--- config.mk ---
export PLATFORM = asap7
export DESIGN_NAME = fir_scie_sequencer
export DESIGN_NICKNAME = d
export VERILOG_FILES = /design/src/rtl/fir_scie_pkg.sv /design/src/rtl/fir_scie_outbuf.sv /design/src/rtl/fir_scie_sequencer.sv
export SDC_FILE = /design/constraint.sdc
export NUM_CORES = 1
export LEC_CHECK = 0
export BUFFER_PORTS_ARGS = -buffer_cell BUFx2_ASAP7_75t_R
export CAP_MARGIN = 20
export CELL_PAD_IN_SITES_DETAIL_PLACEMENT = 1
export CELL_PAD_IN_SITES_GLOBAL_PLACEMENT = 1
export CORE_UTILIZATION = 39
export CORNER = WC
export DETAILED_ROUTE_END_ITERATION = 10
export HOLD_SLACK_MARGIN = 6.0
export PLACE_DENSITY_LB_ADDON = 0.1
export SYNTH_ARGS = -nofsm -noshare
export SYNTH_HDL_FRONTEND = slang
export SYNTH_SLANG_ARGS = --single-unit
--- constraint.sdc ---
# times in ps, capacitances in fF
create_clock -name clock -period 630 [get_ports clock]
set_clock_uncertainty 5 [all_clocks]
set_input_delay 94.5 -clock clock [delete_from_list [all_inputs] [get_ports clock]]
set_output_delay 94.5 -clock clock [all_outputs]
set_load 1 [all_outputs]
--- src/rtl/fir_scie_pkg.sv ---
// Shared definitions for the complex-FIR SCIE sequencer.
// Holds the sizing parameters, the SCIE instruction encodings, the sequencer
// state enum, the complex sample type and a small index range helper.
package fir_scie_pkg;

    localparam int NTAPS = 3;   // number of FIR taps / coefficients
    localparam int DW    = 16;  // signed width of one real/imag component
    localparam int GAP   = 1;   // idle cycles between push and read
    localparam int IDXW  = 2;   // coefficient index width

    localparam logic [31:0] INSN_LOAD = 32'h0000000B;
    localparam logic [31:0] INSN_PUSH = 32'h0000002B;
    localparam logic [31:0] INSN_READ = 32'h0000005B;

    typedef enum logic [2:0] {
        ST_IDLE = 3'd0,
        ST_PUSH = 3'd1,
        ST_WAIT = 3'd2,
        ST_READ = 3'd3,
        ST_CAPT = 3'd4
    } state_e;

    typedef struct packed {
        logic signed [DW-1:0] re;
        logic signed [DW-1:0] im;
    } cplx_t;

    // True when a coefficient index addresses a real tap.
    function automatic logic idx_in_range(input logic [IDXW-1:0] idx);
        return (32'(idx) < 32'(NTAPS));
    endfunction

endpackage

--- src/rtl/fir_scie_outbuf.sv ---
// One-entry valid/ready result register for the sequencer output stream.
// Ports:
//   clock, reset   : clock and asynchronous active-low reset
//   i_load, i_data : capture request and the result to hold
//   o_valid, o_data: buffered result, held stable until i_ready
//   i_ready        : downstream consumer ready
module fir_scie_outbuf
    import fir_scie_pkg::*;
(
    input  logic  clock,
    input  logic  reset,
    input  logic  i_load,
    input  cplx_t i_data,
    output logic  o_valid,
    output cplx_t o_data,
    input  logic  i_ready
);

    // Capture a result on load, release it once the consumer takes it.
    always_ff @(posedge clock or negedge reset) begin
        if (!reset) begin
            o_valid <= 1'b0;
            o_data  <= '0;
        end else if (i_load) begin
            o_valid <= 1'b1;
            o_data  <= i_data;
        end else if (o_valid && i_ready) begin
            o_valid <= 1'b0;
        end else begin
            o_valid <= o_valid;
        end
    end

endmodule

--- src/rtl/fir_scie_sequencer.sv ---
// Sequencer driving the pipelined complex-FIR SCIE datapath for a stream client.
// Coefficient writes become LOAD instructions in the same cycle; each accepted
// sample becomes PUSH, a GAP-cycle wait, READ, then a capture of the datapath
// result into a one-entry output buffer.
// Ports:
//   clock, reset                         : clock, asynchronous active-low reset
//   coef_valid/ready, coef_idx/real/imag : coefficient write channel
//   in_valid/ready, in_real/imag         : sample input stream
//   out_valid/ready, out_real/imag       : result output stream
//   scie_valid, scie_insn, scie_rs1_*,
//   scie_rs2, scie_rd_*                  : SCIE datapath instruction port
//   loaded                               : every tap written since reset
//   err_idx                              : sticky out-of-range index flag
module fir_scie_sequencer
    import fir_scie_pkg::*;
(
    input  logic                 clock,
    input  logic                 reset,
    input  logic                 coef_valid,
    output logic                 coef_ready,
    input  logic [IDXW-1:0]      coef_idx,
    input  logic signed [DW-1:0] coef_real,
    input  logic signed [DW-1:0] coef_imag,
    input  logic                 in_valid,
    output logic                 in_ready,
    input  logic signed [DW-1:0] in_real,
    input  logic signed [DW-1:0] in_imag,
    output logic                 out_valid,
    input  logic                 out_ready,
    output logic signed [DW-1:0] out_real,
    output logic signed [DW-1:0] out_imag,
    output logic                 scie_valid,
    output logic [31:0]          scie_insn,
    output logic signed [DW-1:0] scie_rs1_real,
    output logic signed [DW-1:0] scie_rs1_imag,
    output logic [31:0]          scie_rs2,
    input  logic signed [DW-1:0] scie_rd_real,
    input  logic signed [DW-1:0] scie_rd_imag,
    output logic                 loaded,
    output logic                 err_idx
);

    localparam int              GCW      = (GAP > 1) ? $clog2(GAP) : 1;
    localparam logic [GCW-1:0]  GAP_LAST = GCW'(GAP - 1);

    state_e           r_state;
    state_e           w_state_nxt;
    logic             r_run;      // low during reset and its first clock after
    logic [GCW-1:0]   r_gap_cnt;
    logic [NTAPS-1:0] r_mask;
    logic             r_loaded;
    logic             r_err_idx;
    cplx_t            r_rs1;      // last operand 1 driven (or queued sample)
    logic [31:0]      r_rs2;

    logic             w_idle;
    logic             w_coef_fire;
    logic             w_in_fire;
    logic             w_load_issue;
    logic [NTAPS-1:0] w_mask_bit;
    cplx_t            w_coef;
    cplx_t            w_rd;
    cplx_t            w_out_data;
    logic             w_out_valid;

    assign w_idle       = (r_state == ST_IDLE);
    assign w_coef_fire  = coef_valid & coef_ready;
    assign w_in_fire    = in_valid & in_ready;
    assign w_load_issue = w_coef_fire & idx_in_range(coef_idx);
    assign w_mask_bit   = {{(NTAPS-1){1'b0}}, 1'b1} << coef_idx;
    assign w_coef       = '{re: coef_real, im: coef_imag};
    assign w_rd         = '{re: scie_rd_real, im: scie_rd_imag};

    // State register.
    always_ff @(posedge clock or negedge reset) begin
        if (!reset) begin
            r_state <= ST_IDLE;
        end else begin
            r_state <= w_state_nxt;
        end
    end

    // Next-state logic: IDLE -> PUSH -> WAIT (GAP cycles) -> READ -> CAPT -> IDLE.
    always_comb begin
        w_state_nxt = r_state;
        case (r_state)
            ST_IDLE: begin
                if (w_in_fire) begin
                    w_state_nxt = ST_PUSH;
                end else begin
                    w_state_nxt = ST_IDLE;
                end
            end
            ST_PUSH: begin
                if (GAP == 0) begin
                    w_state_nxt = ST_READ;
                end else begin
                    w_state_nxt = ST_WAIT;
                end
            end
            ST_WAIT: begin
                if (r_gap_cnt == GAP_LAST) begin
                    w_state_nxt = ST_READ;
                end else begin
                    w_state_nxt = ST_WAIT;
                end
            end
            ST_READ: w_state_nxt = ST_CAPT;
            ST_CAPT: w_state_nxt = ST_IDLE;
            default: w_state_nxt = ST_IDLE;
        endcase
    end

    // Output logic: handshakes and the SCIE instruction port.
    always_comb begin
        coef_ready = r_run & w_idle;
        // A coefficient write on the same cycle wins over a sample.
        in_ready   = r_run & w_idle & r_loaded & (~w_out_valid | out_ready) & ~coef_valid;
        scie_valid = 1'b0;
        scie_insn  = 32'h00000000;
        case (r_state)
            ST_IDLE: begin
                if (w_load_issue) begin
                    scie_valid = 1'b1;
                    scie_insn  = INSN_LOAD;
                end else begin
                    scie_valid = 1'b0;
                    scie_insn  = 32'h00000000;
                end
            end
            ST_PUSH: begin
                scie_valid = 1'b1;
                scie_insn  = INSN_PUSH;
            end
            ST_READ: begin
                scie_valid = 1'b1;
                scie_insn  = INSN_READ;
            end
            default: begin
                scie_valid = 1'b0;
                scie_insn  = 32'h00000000;
            end
        endcase
        // Operands are live for a LOAD, otherwise the last value is held.
        if (w_load_issue) begin
            scie_rs1_real = coef_real;
            scie_rs1_imag = coef_imag;
            scie_rs2      = {{(32-IDXW){1'b0}}, coef_idx};
        end else begin
            scie_rs1_real = r_rs1.re;
            scie_rs1_imag = r_rs1.im;
            scie_rs2      = r_rs2;
        end
    end

    // Run flag, wait counter, operand hold, coefficient mask and error flag.
    always_ff @(posedge clock or negedge reset) begin
        if (!reset) begin
            r_run     <= 1'b0;
            r_gap_cnt <= '0;
            r_rs1     <= '0;
            r_rs2     <= 32'h00000000;
            r_mask    <= '0;
            r_loaded  <= 1'b0;
            r_err_idx <= 1'b0;
        end else begin
            r_run <= 1'b1;
            if (r_state == ST_WAIT) begin
                r_gap_cnt <= r_gap_cnt + GCW'(1);
            end else begin
                r_gap_cnt <= '0;
            end
            if (w_load_issue) begin
                r_rs1    <= w_coef;
                r_rs2    <= {{(32-IDXW){1'b0}}, coef_idx};
                r_mask   <= r_mask | w_mask_bit;
                r_loaded <= &(r_mask | w_mask_bit);
            end else if (w_in_fire) begin
                r_rs1 <= '{re: in_real, im: in_imag};
            end else begin
                r_rs1 <= r_rs1;
            end
            if (w_coef_fire && !idx_in_range(coef_idx)) begin
                r_err_idx <= 1'b1;
            end else begin
                r_err_idx <= r_err_idx;
            end
        end
    end

    fir_scie_outbuf u_outbuf (
        .clock   (clock),
        .reset   (reset),
        .i_load  (r_state == ST_CAPT),
        .i_data  (w_rd),
        .o_valid (w_out_valid),
        .o_data  (w_out_data),
        .i_ready (out_ready)
    );

    assign out_valid = w_out_valid;
    assign out_real  = w_out_data.re;
    assign out_imag  = w_out_data.im;
    assign loaded    = r_loaded;
    assign err_idx   = r_err_idx;

endmodule
==> results.tsv, run 1 <==
metric	value	unit
fin_crit	612	ps
netlist_area	76.6	µm²
path_delay_family	simple AND/OR/NAND/NOR gates	
synthSimpleGateAreaFrac	24.2	%
cts-root-buf	BUFx4	
vias	5695	
place_area	94.4	µm²
cp_slowest_cell	DFFASRHQNx1	
drv_cap	0	
dieArea	256	µm²
design.core.area	192	µm²
finalSetupViolations	0	
maxSlewViolCount	0	
relSlewSlack	25.9	%
ys.flop_type	DFFASRHQNx1	
ctsLongestPathBuffers	2	
cts_tree	done	
period_share	97.1	%
nNetsFinal	913	
ys_seq_area_share	53.0	%
hold_ws	13.2	ps
fmax	1.63	GHz
leakage	956	nW
peakVddDrop	1.42	mV
grt_pass1_vias	5516	
yosys.area.top_type	DFFASRHQNx1	
grt_use_total	8.77	%
async_flop_share	100	%
synth_compound_area_share	10.5	%
fin_util	50.9	%
synthAdderAreaFrac	0	%
grt_pass1_wl	2940	µm
pin_count	237	
diodes	0	
dr.first_iter.drc_count	127	
synth_comb_area_leader	simple AND/OR/NAND/NOR gates	
synth.area.top_cells	DFFASRHQNx1 53%, BUFx2 6.0%, OA211x2 5.0%	
synth_most_common_cell	DFFASRHQNx1	
dp.cells	894	
wirelength	1910	µm
numCtsBuffers	9	
synth-seq-cells	107	
synthTopCellsByCount	107 x DFFASRHQNx1, 63 x BUFx2, 42 x INVx1	
fin_area	97.6	µm²
cp_max_fo	33	
rsz0062_at_grt	yes	
via_per_inst	6.21	
htree_levels	3	
first_pass_iters	3	
clock_latency	99	ps
outcome	finished, final reports clean	
tightest_slew	237	ps
cpPeakStageDelay	102	ps
crit_required	531	ps
die_h	16.0	µm
routedWlPerCell	2.08	µm
ys_types	24	
area_growth	27.4	%
end_kind	output port	
finalSetupTns	0	ps
clk_pin_slew	50	ps
grt_max_degree	59	
hp-class	in -> async	
ys_warn_count	1	
worstPathCellList	INVx2 > OR5x1 > AO21x2 > BUFx12f > OR2x2 > AND2x2 > BUFx2	
cp-start-kind	flop	
fp-row-count	51	
netlist_instances	532	
critPathArrivalTime	512	ps
powerDensity	6290	nW/µm²
stdcell_count	917	
start_util	39.9	%
yosysTopAreaCellShare	53.0	%
dp_hpwl	1430	µm
gr-total-overflow	0	
setup.worst_path.class	reg -> out	
cts.sinks	107	
die_width	16.0	µm
final_antenna_net_count	0	
synth.avg_cell_area	0.144	µm²
synthXorXnorAreaFrac	0.209	%
hold_violations	0	
layout-drive-gt1-share	43.6	%
drc	0	
portBuffers	210	
critPathBufInv	3	
gp_congestion	0.572	
cells by family after synthesis:
family | count (synthesis)
other | 2
buffers and inverters | 135
XOR/XNOR | 1
flip-flops | 107
AO/OA/AOI/OAI | 78
AND/OR/NAND/NOR | 209
placed cells by master, fill, tap and decap left out, types with 2 or more instances in the layout:
| cell type | synthesis | routed |
|---|---|---|
| INVx1 | 42 | 41 |
| BUFx10 | 0 | 2 |
| OA21x2 | 3 | 3 |
| BUFx4 | 0 | 10 |
| AND2x2 | 35 | 35 |
| INVx2 | 1 | 2 |
| AO21x1 | 36 | 35 |
| TIEHIx1 | 1 | 108 |
| BUFx2 | 63 | 207 |
| OR3x1 | 32 | 32 |
| DFFASRHQNx1 | 107 | 107 |
| OA211x2 | 33 | 33 |
| TIELOx1 | 1 | 26 |
| AND3x1 | 35 | 34 |
| NOR2x1 | 32 | 32 |
| BUFx3 | 26 | 12 |
| AOI21x1 | 3 | 3 |
| BUFx12f | 0 | 2 |
| INVx3 | 0 | 2 |
| NAND2x1 | 36 | 36 |
| BUFx6f | 3 | 3 |
| OAI21x1 | 3 | 3 |
| OR2x2 | 35 | 35 |
final timing paths:
check / startpoint / endpoint / slack, ps / cells past startpoint
setup reg to reg: r_state[0]$_DFF_PN0_ / r_rs1[12]$_DFFE_PN0P_ / 116 / 7
max in group asynchronous: reset / u_outbuf.o_data[0]$_DFFE_PN0P_ / 417 / 2
hold / removal: reset / r_rs1[7]$_DFFE_PN0P_ / 13 / 1
hold reg to reg: r_rs2[5]$_DFF_PN0_ / r_rs2[5]$_DFF_PN0_ / 76 / 1
min in group clock: coef_idx[1] / r_mask[0]$_DFFE_PN0P_ / 14 / 2
setup / recovery: r_state[0]$_DFF_PN0_ / scie_rs1_real[6] / 18 / 7
area by class of cell:
cell class	count	area, µm²
Fill cell	1379	94.3
Sequential cell	107	40.6
Multi-Input combinational cell	288	26.8
Timing Repair Buffer	227	17.5
Tie cell	134	5.86
Tap cell	102	2.97
Inverter	43	1.91
Clock buffer	10	1.12
Clock inverter	6	0.773
state kept, by name, indices dropped and copies added (netlist names):
register          flops
err_idx               1
loaded                1
r_gap_cnt             1
r_mask                3
r_rs1                32
r_rs2                32
r_run                 1
r_state               3
u_outbuf.o_data      32
u_outbuf.o_valid      1
metrics by stage:
step                      power (mW)  setup slack (ps)
after floorplan                0.467               103
after global placement         0.523              64.1
after detailed placement       0.526              55.1
after CTS                      0.613              4.56
after global routing           0.640             -2.63
final                          0.614              18.1
repair_timing:
item,in CTS,in global routing
setup endpoints to repair,32,56
hold buffers,0,0
pin swaps,1,10
gates cloned,0,2
setup buffers,5,0
gates resized for setup,4,21
metal layers:
| metal | vias to the layer above | part of all wire, % | routed length [µm] | track usage, % |
|---|---|---|---|---|
| M1 | 2072 | - | - | - |
| M3 | 417 | 45 | 863 | 16.2 |
| M5 | 2 | 6.3 | 120 | 3.70 |
| M2 | 3069 | 38 | 717 | 19.3 |
| M7 | - | 0 | 0 | 0 |
| M4 | 135 | 11 | 205 | 4.14 |
| M6 | 0 | 0 | 0 | 0 |
power breakdown:
part,switching [mW],internal (mW)
logic,0.134,0.158
registers,0.0213,0.215
clock network,0.0542,0.0301
worst reg2reg max path, stage delays in order (launching register included):
cell	delay [ps]
DFFASRHQNx1	108
BUFx3	39
AND2x2	35
AND5x2	48
NAND2x1	80
BUFx5	89
OR3x1	40
OA211x2	41
(Power assumes the default switching activity.)
==> run 2: changes to the inputs <==
BUFFER_PORTS_ARGS = default   (was -buffer_cell BUFx2_ASAP7_75t_R)
CORE_UTILIZATION = 48   (was 39)
DONT_BUFFER_PORTS = 1   (was default)
==> run 2 against run 1 <==
  * Sequential power barely moved
  * Combinational power fell by 25%
  * Via count fell by 13%
  * Register-to-register slack improved by 15 ps
  * Power fell by 12%
  * Design area fell by 14%
  * Largest cell class unchanged
==> results.tsv, run 2 (synthesized netlist as in run 1, its figures left out) <==
metric	value	unit
wl_m3	752	µm
relSlewSlack	24.9	%
wl_m4	232	µm
cts-root-buf	BUFx4	
gr-total-overflow	0	
period_share	97.9	%
drv_cap	0	
pin_count	237	
dieArea	214	µm²
grt_pass1_vias	4652	
layout_common_cells	108 x TIEHIx1, 107 x DFFASRHQNx1, 49 x BUFx2, 42 x INVx1, 36 x NAND2x1	
fin_crit	616	ps
nNetsFinal	738	
maxSlewViolCount	0	
tightest_slew	240	ps
cp-start-kind	flop	
stdcell_count	732	
htree_levels	3	
dr.first_iter.drc_count	136	
leakage	710	nW
setup.worst_path.class	reg -> out	
portBuffers	0	
critPathArrivalTime	517	ps
grt_use_total	9.42	%
design.core.area	156	µm²
gp_congestion	0.562	
peakVddDrop	1.83	mV
grt_pass1_wl	2540	µm
vias	4970	
final_antenna_net_count	0	
end_kind	output port	
clk_pin_slew	45	ps
die_h	14.6	µm
routedWlPerCell	2.34	µm
clock_latency	96	ps
hold_violations	0	
fmax	1.62	GHz
top_regs	r_rs1 x32, r_rs2 x32, u_outbuf.o_data x32	
m2_length	580	µm
start_util	49.0	%
wirelength	1720	µm
layout-drive-gt1-share	27.8	%
powerDensity	6470	nW/µm²
die_width	14.6	µm
numCtsBuffers	9	
grt_max_degree	108	
power	542	µW
dp_hpwl	1200	µm
dp.cells	672	
ctsLongestPathBuffers	2	
fp-row-count	46	
final_common_cell	TIEHIx1	
diodes	0	
finalSetupViolations	0	
cts.sinks	107	
cp_max_fo	65	
drc	0	
via_per_inst	6.79	
crit_required	531	ps
outcome	finished, final reports clean	
cts_tree	done	
hp-class	in -> async	
first_pass_iters	4	
area_growth	9.27	%
## run 2: cell types whose count changed in the layout (fill, tap and decap cells not counted), moves of 2 or more
cell and delta:
BUFx8 +2, INVx3 -2, BUFx6f -2, BUFx3 -11
BUFx2 -158
## run 2: through the flow
step           hold slack [ps]  utilization, %  TNS (ps)  setup WS, ps  cell area, µm²
6_report                  7.55            53.5         0          13.5            83.7
5_1_grt                   10.3            53.5     -8.28         -1.68            83.7
4_1_cts                   6.21            53.1         0          2.65            83.0
3_5_place_dp              64.9            50.2         0          90.5            78.4
3_3_place_gp              64.6            50.2         0          98.8            78.4
2_1_floorplan             61.3               -         0           103            82.3
## run 2: what timing repair did
| action | in CTS | in global routing |
|---|---|---|
| hold buffers | 35 | 4 |
| setup endpoints to repair | 32 | 61 |
| endpoints found under the hold margin | 142 | 4 |
| setup buffers | 1 | 4 |
| pin swaps | 0 | 1 |
## run 2: path summary, 6_finish.rpt
kind | endpoint | from | cells past startpoint | slack (ps)
hold reg to reg | r_mask[2]$_DFFE_PN0P_ | r_mask[2]$_DFFE_PN0P_ | 1 | 77
min in group clock | r_mask[2]$_DFFE_PN0P_ | coef_idx[0] | 2 | 17
hold / removal | r_rs1[7]$_DFFE_PN0P_ | reset | 1 | 8
setup / recovery | scie_rs1_real[9] | r_state[0]$_DFF_PN0_ | 6 | 14
max in group asynchronous | u_outbuf.o_data[31]$_DFFE_PN0P_ | reset | 1 | 530
setup reg to reg | u_outbuf.o_data[19]$_DFFE_PN0P_ | r_state[2]$_DFF_PN0_ | 5 | 131
## run 2: final cells by class
cell class	instances	area (µm²)
timing repair buffer	52	4.17
fill	1079	72.6
multi-input combinational	288	26.7
sequential	107	40.6
tap	92	2.68
tie	134	5.86
clock buffer	12	1.37
inverter	43	1.90
clock inverter	4	0.394
## run 2: report_power, final
| part | total [mW] | switching, mW | internal (mW) |
|---|---|---|---|
| Sequential | 0.237 | 0.0213 | 0.216 |
| Clock | 0.0857 | 0.0517 | 0.0340 |
| Combinational | 0.219 | 0.115 | 0.103 |
| Total | 0.542 | 0.188 | 0.353 |
## run 2: worst max-delay path: stages (launching register included)
cell and delay, ps:
DFFASRHQNx1 103, INVx1 33, OR5x1 81, AO21x2 51
BUFx12f 47, OR2x2 54, AND2x2 34
## run 2: per-layer routing
layer	global-route usage [%]	share of wire, %
M2	19.8	34
M6	0	0
M7	0	0
M3	16.8	44
M4	5.27	14
M5	5.16	8.7
==> run 3: changes to the inputs <==
CORE_UTILIZATION = 49   (was 48)
SYNTH_HIERARCHICAL = 1   (was default)
SYNTH_MINIMUM_KEEP_SIZE = 0   (was default)
==> run 3 against run 2 <==
  * Synthesized cell count grew 2.1%
  * Final cell count grew 3.4%
  * Sequential share of layout area shrank 1.3 points
  * Synthesized area grew 6.5%
  * Register-to-register slack gained 16 ps
  * Combinational power grew 6%
  * Wire length grew 4.3%
==> results.tsv, run 3 <==
metric	value	unit
dr.first_iter.drc_count	144	
final_common_cell	TIEHIx1	
fmax	1.67	GHz
ys_types	26	
gp_congestion	0.562	
hp-class	in -> async	
r2r-start	r_state[1]$_DFF_PN0_	
finalSetupTns	0	ps
reg2reg_depth	6	
synth-seq-cells	107	
grt_pass1_vias	4943	
use_m4	4.57	%
portBuffers	0	
ctsLongestPathBuffers	2	
ys_warn_count	33	
end_kind	output port	
busiest_layer	M2	
period_share	95.0	%
worstPathCellList	NAND2x1 > OR5x2 > BUFx3 > OR2x2 > AND2x2	
yosysTopAreaCellShare	49.7	%
cp-start-kind	flop	
top_regs	r_rs1 x32, r_rs2 x32, u_outbuf/o_data x32	
maxSlewViolCount	0	
dp_hpwl	1240	µm
design.core.area	163	µm²
outcome	finished, final reports clean	
final_antenna_net_count	0	
peakVddDrop	1.43	mV
synth.area.top_cells	DFFASRHQNx1 50%, NOR2x1 7.0%, BUFx6f 6.6%	
r2r-end	r_rs1[19]$_DFFE_PN0P_	
cpPeakStageDelay	111	ps
synthTopCellsByCount	107 x DFFASRHQNx1, 65 x NOR2x1, 49 x BUFx2	
tightest_slew	228	ps
drc	0	
fp-row-count	47	
start_util	50.0	%
fin_crit	599	ps
async_flop_share	100	%
pin_count	237	
grt_max_degree	108	
cp_slowest_cell	OR5x2	
fillers	1129	
power	564	µW
crit_required	531	ps
rsz0062_at_grt	no	
cp_max_fo	16	
grt_use_m2	20.5	%
htree_levels	3	
wirelength	1790	µm
powerDensity	6560	nW/µm²
gr-usage-m3	17.7	%
cts-root-buf	BUFx4	
dieArea	222	µm²
leakage	711	nW
endpoint	scie_rs1_real[5]	
die_width	14.9	µm
area_growth	5.42	%
diodes	0	
yosys.area.top_type	DFFASRHQNx1	
crit_start	r_state[0]$_DFF_PN0_	
synth_most_common_cell	DFFASRHQNx1	
netlist_area	81.5	µm²
ys.flop_type	DFFASRHQNx1	
synth.avg_cell_area	0.150	µm²
finalSetupViolations	0	
clock_latency	97	ps
netlist_instances	543	
relSlewSlack	28.8	%
numCtsBuffers	9	
layout_common_cells	108 x TIEHIx1, 107 x DFFASRHQNx1, 65 x NOR2x1, 63 x BUFx2, 47 x INVx1	
setup.worst_path.class	reg -> out	
grt_use_total	9.55	%
clk_pin_slew	47	ps
critPathArrivalTime	499	ps
nNetsFinal	762	
hold_violations	0	
layout-drive-gt1-share	29.3	%
cts_tree	done	
first_pass_iters	4	
via_per_inst	6.71	
vias	5082	
cts.sinks	107	
grt_pass1_wl	2710	µm
routedWlPerCell	2.36	µm
drv_cap	0	
r2r_slack	147	ps
die_h	14.9	µm
ys_seq_area_share	49.7	%
gr-total-overflow	0	
## run 3: worst max-delay path: cells and delay by family, from the launching register on
family | cells | cell delay (ps)
buf+inv | 1 | 68
flops | 1 | 110
simple gates | 4 | 217
## run 3: worst min path at each step
stage | endpoint | slack (ps) | cells past startpoint
global route | u_outbuf/o_data[0]$_DFFE_PN0P_ | 6 | 2
global placement | u_outbuf/o_data[19]$_DFFE_PN0P_ | 64 | 0
detailed placement | u_outbuf/o_data[19]$_DFFE_PN0P_ | 65 | 0
finish | u_outbuf/o_data[12]$_DFFE_PN0P_ | 13 | 1
floorplan | err_idx$_DFFE_PN0P_ | 61 | 0
CTS | u_outbuf/o_data[21]$_DFFE_PN0P_ | 7 | 2
## run 3: layout make-up
cell class	count	area [µm²]	share of cell area [%]
Clock buffer	9	0.919	1.07
Clock inverter	6	0.612	0.712
Inverter	47	2.06	2.39
Multi-Input combinational cell	288	27.6	32.1
Sequential cell	107	40.6	47.2
Tap cell	94	2.74	3.19
Tie cell	134	5.86	6.82
Timing Repair Buffer	72	5.64	6.56
## run 3: metrics by stage
| stage | util, % | cell area (µm²) | hold WS (ps) | cells | setup WS, ps |
|---|---|---|---|---|---|
| floorplan | - | 87.3 | 61.3 | 674 | 142 |
| global placement | 48.8 | 79.7 | 64.3 | 680 | 92.8 |
| detailed placement | 48.8 | 79.7 | 64.6 | 680 | 79.7 |
| CTS | 51.7 | 84.3 | 6.82 | 735 | 0.342 |
| global route | 52.7 | 86.0 | 5.95 | 757 | 6.10 |
| finish | 52.7 | 86.0 | 12.8 | 757 | 31.3 |
## run 3: report_power, final
part	total (mW)	internal [mW]	switching [mW]
sequential	0.253	0.221	0.0315
combinational	0.232	0.113	0.118
clock	0.0791	0.0253	0.0538
## run 3: logic make-up after synthesis
kind of cell	Yosys count	synth area share [%]
AOI/OAI and AO/OA	76	9.58
xor gates and xnor gates	1	0.197
buffers and inverters	145	16.3
DFF	107	49.7
other	3	0.161
and+or+nand+nor	211	24.0
## run 3: what timing repair did
action / in CTS / in global routing
hold buffers: 37 / 21
pin swaps: 0 / 1
setup buffers: 3 / 1
hold endpoints to repair: 145 / 20
setup endpoints to repair: 31 / 32
## run 3: per-layer routing
layer  wire length, µm  part of all wire (%)  up-vias
M1                   -                     -     1800
M2                 634                    35     2747
M3                 819                    46      407
M4                 219                    12      128
M5                 116                   6.5        0
M6                   0                     0        0
M7                   0                     0        -
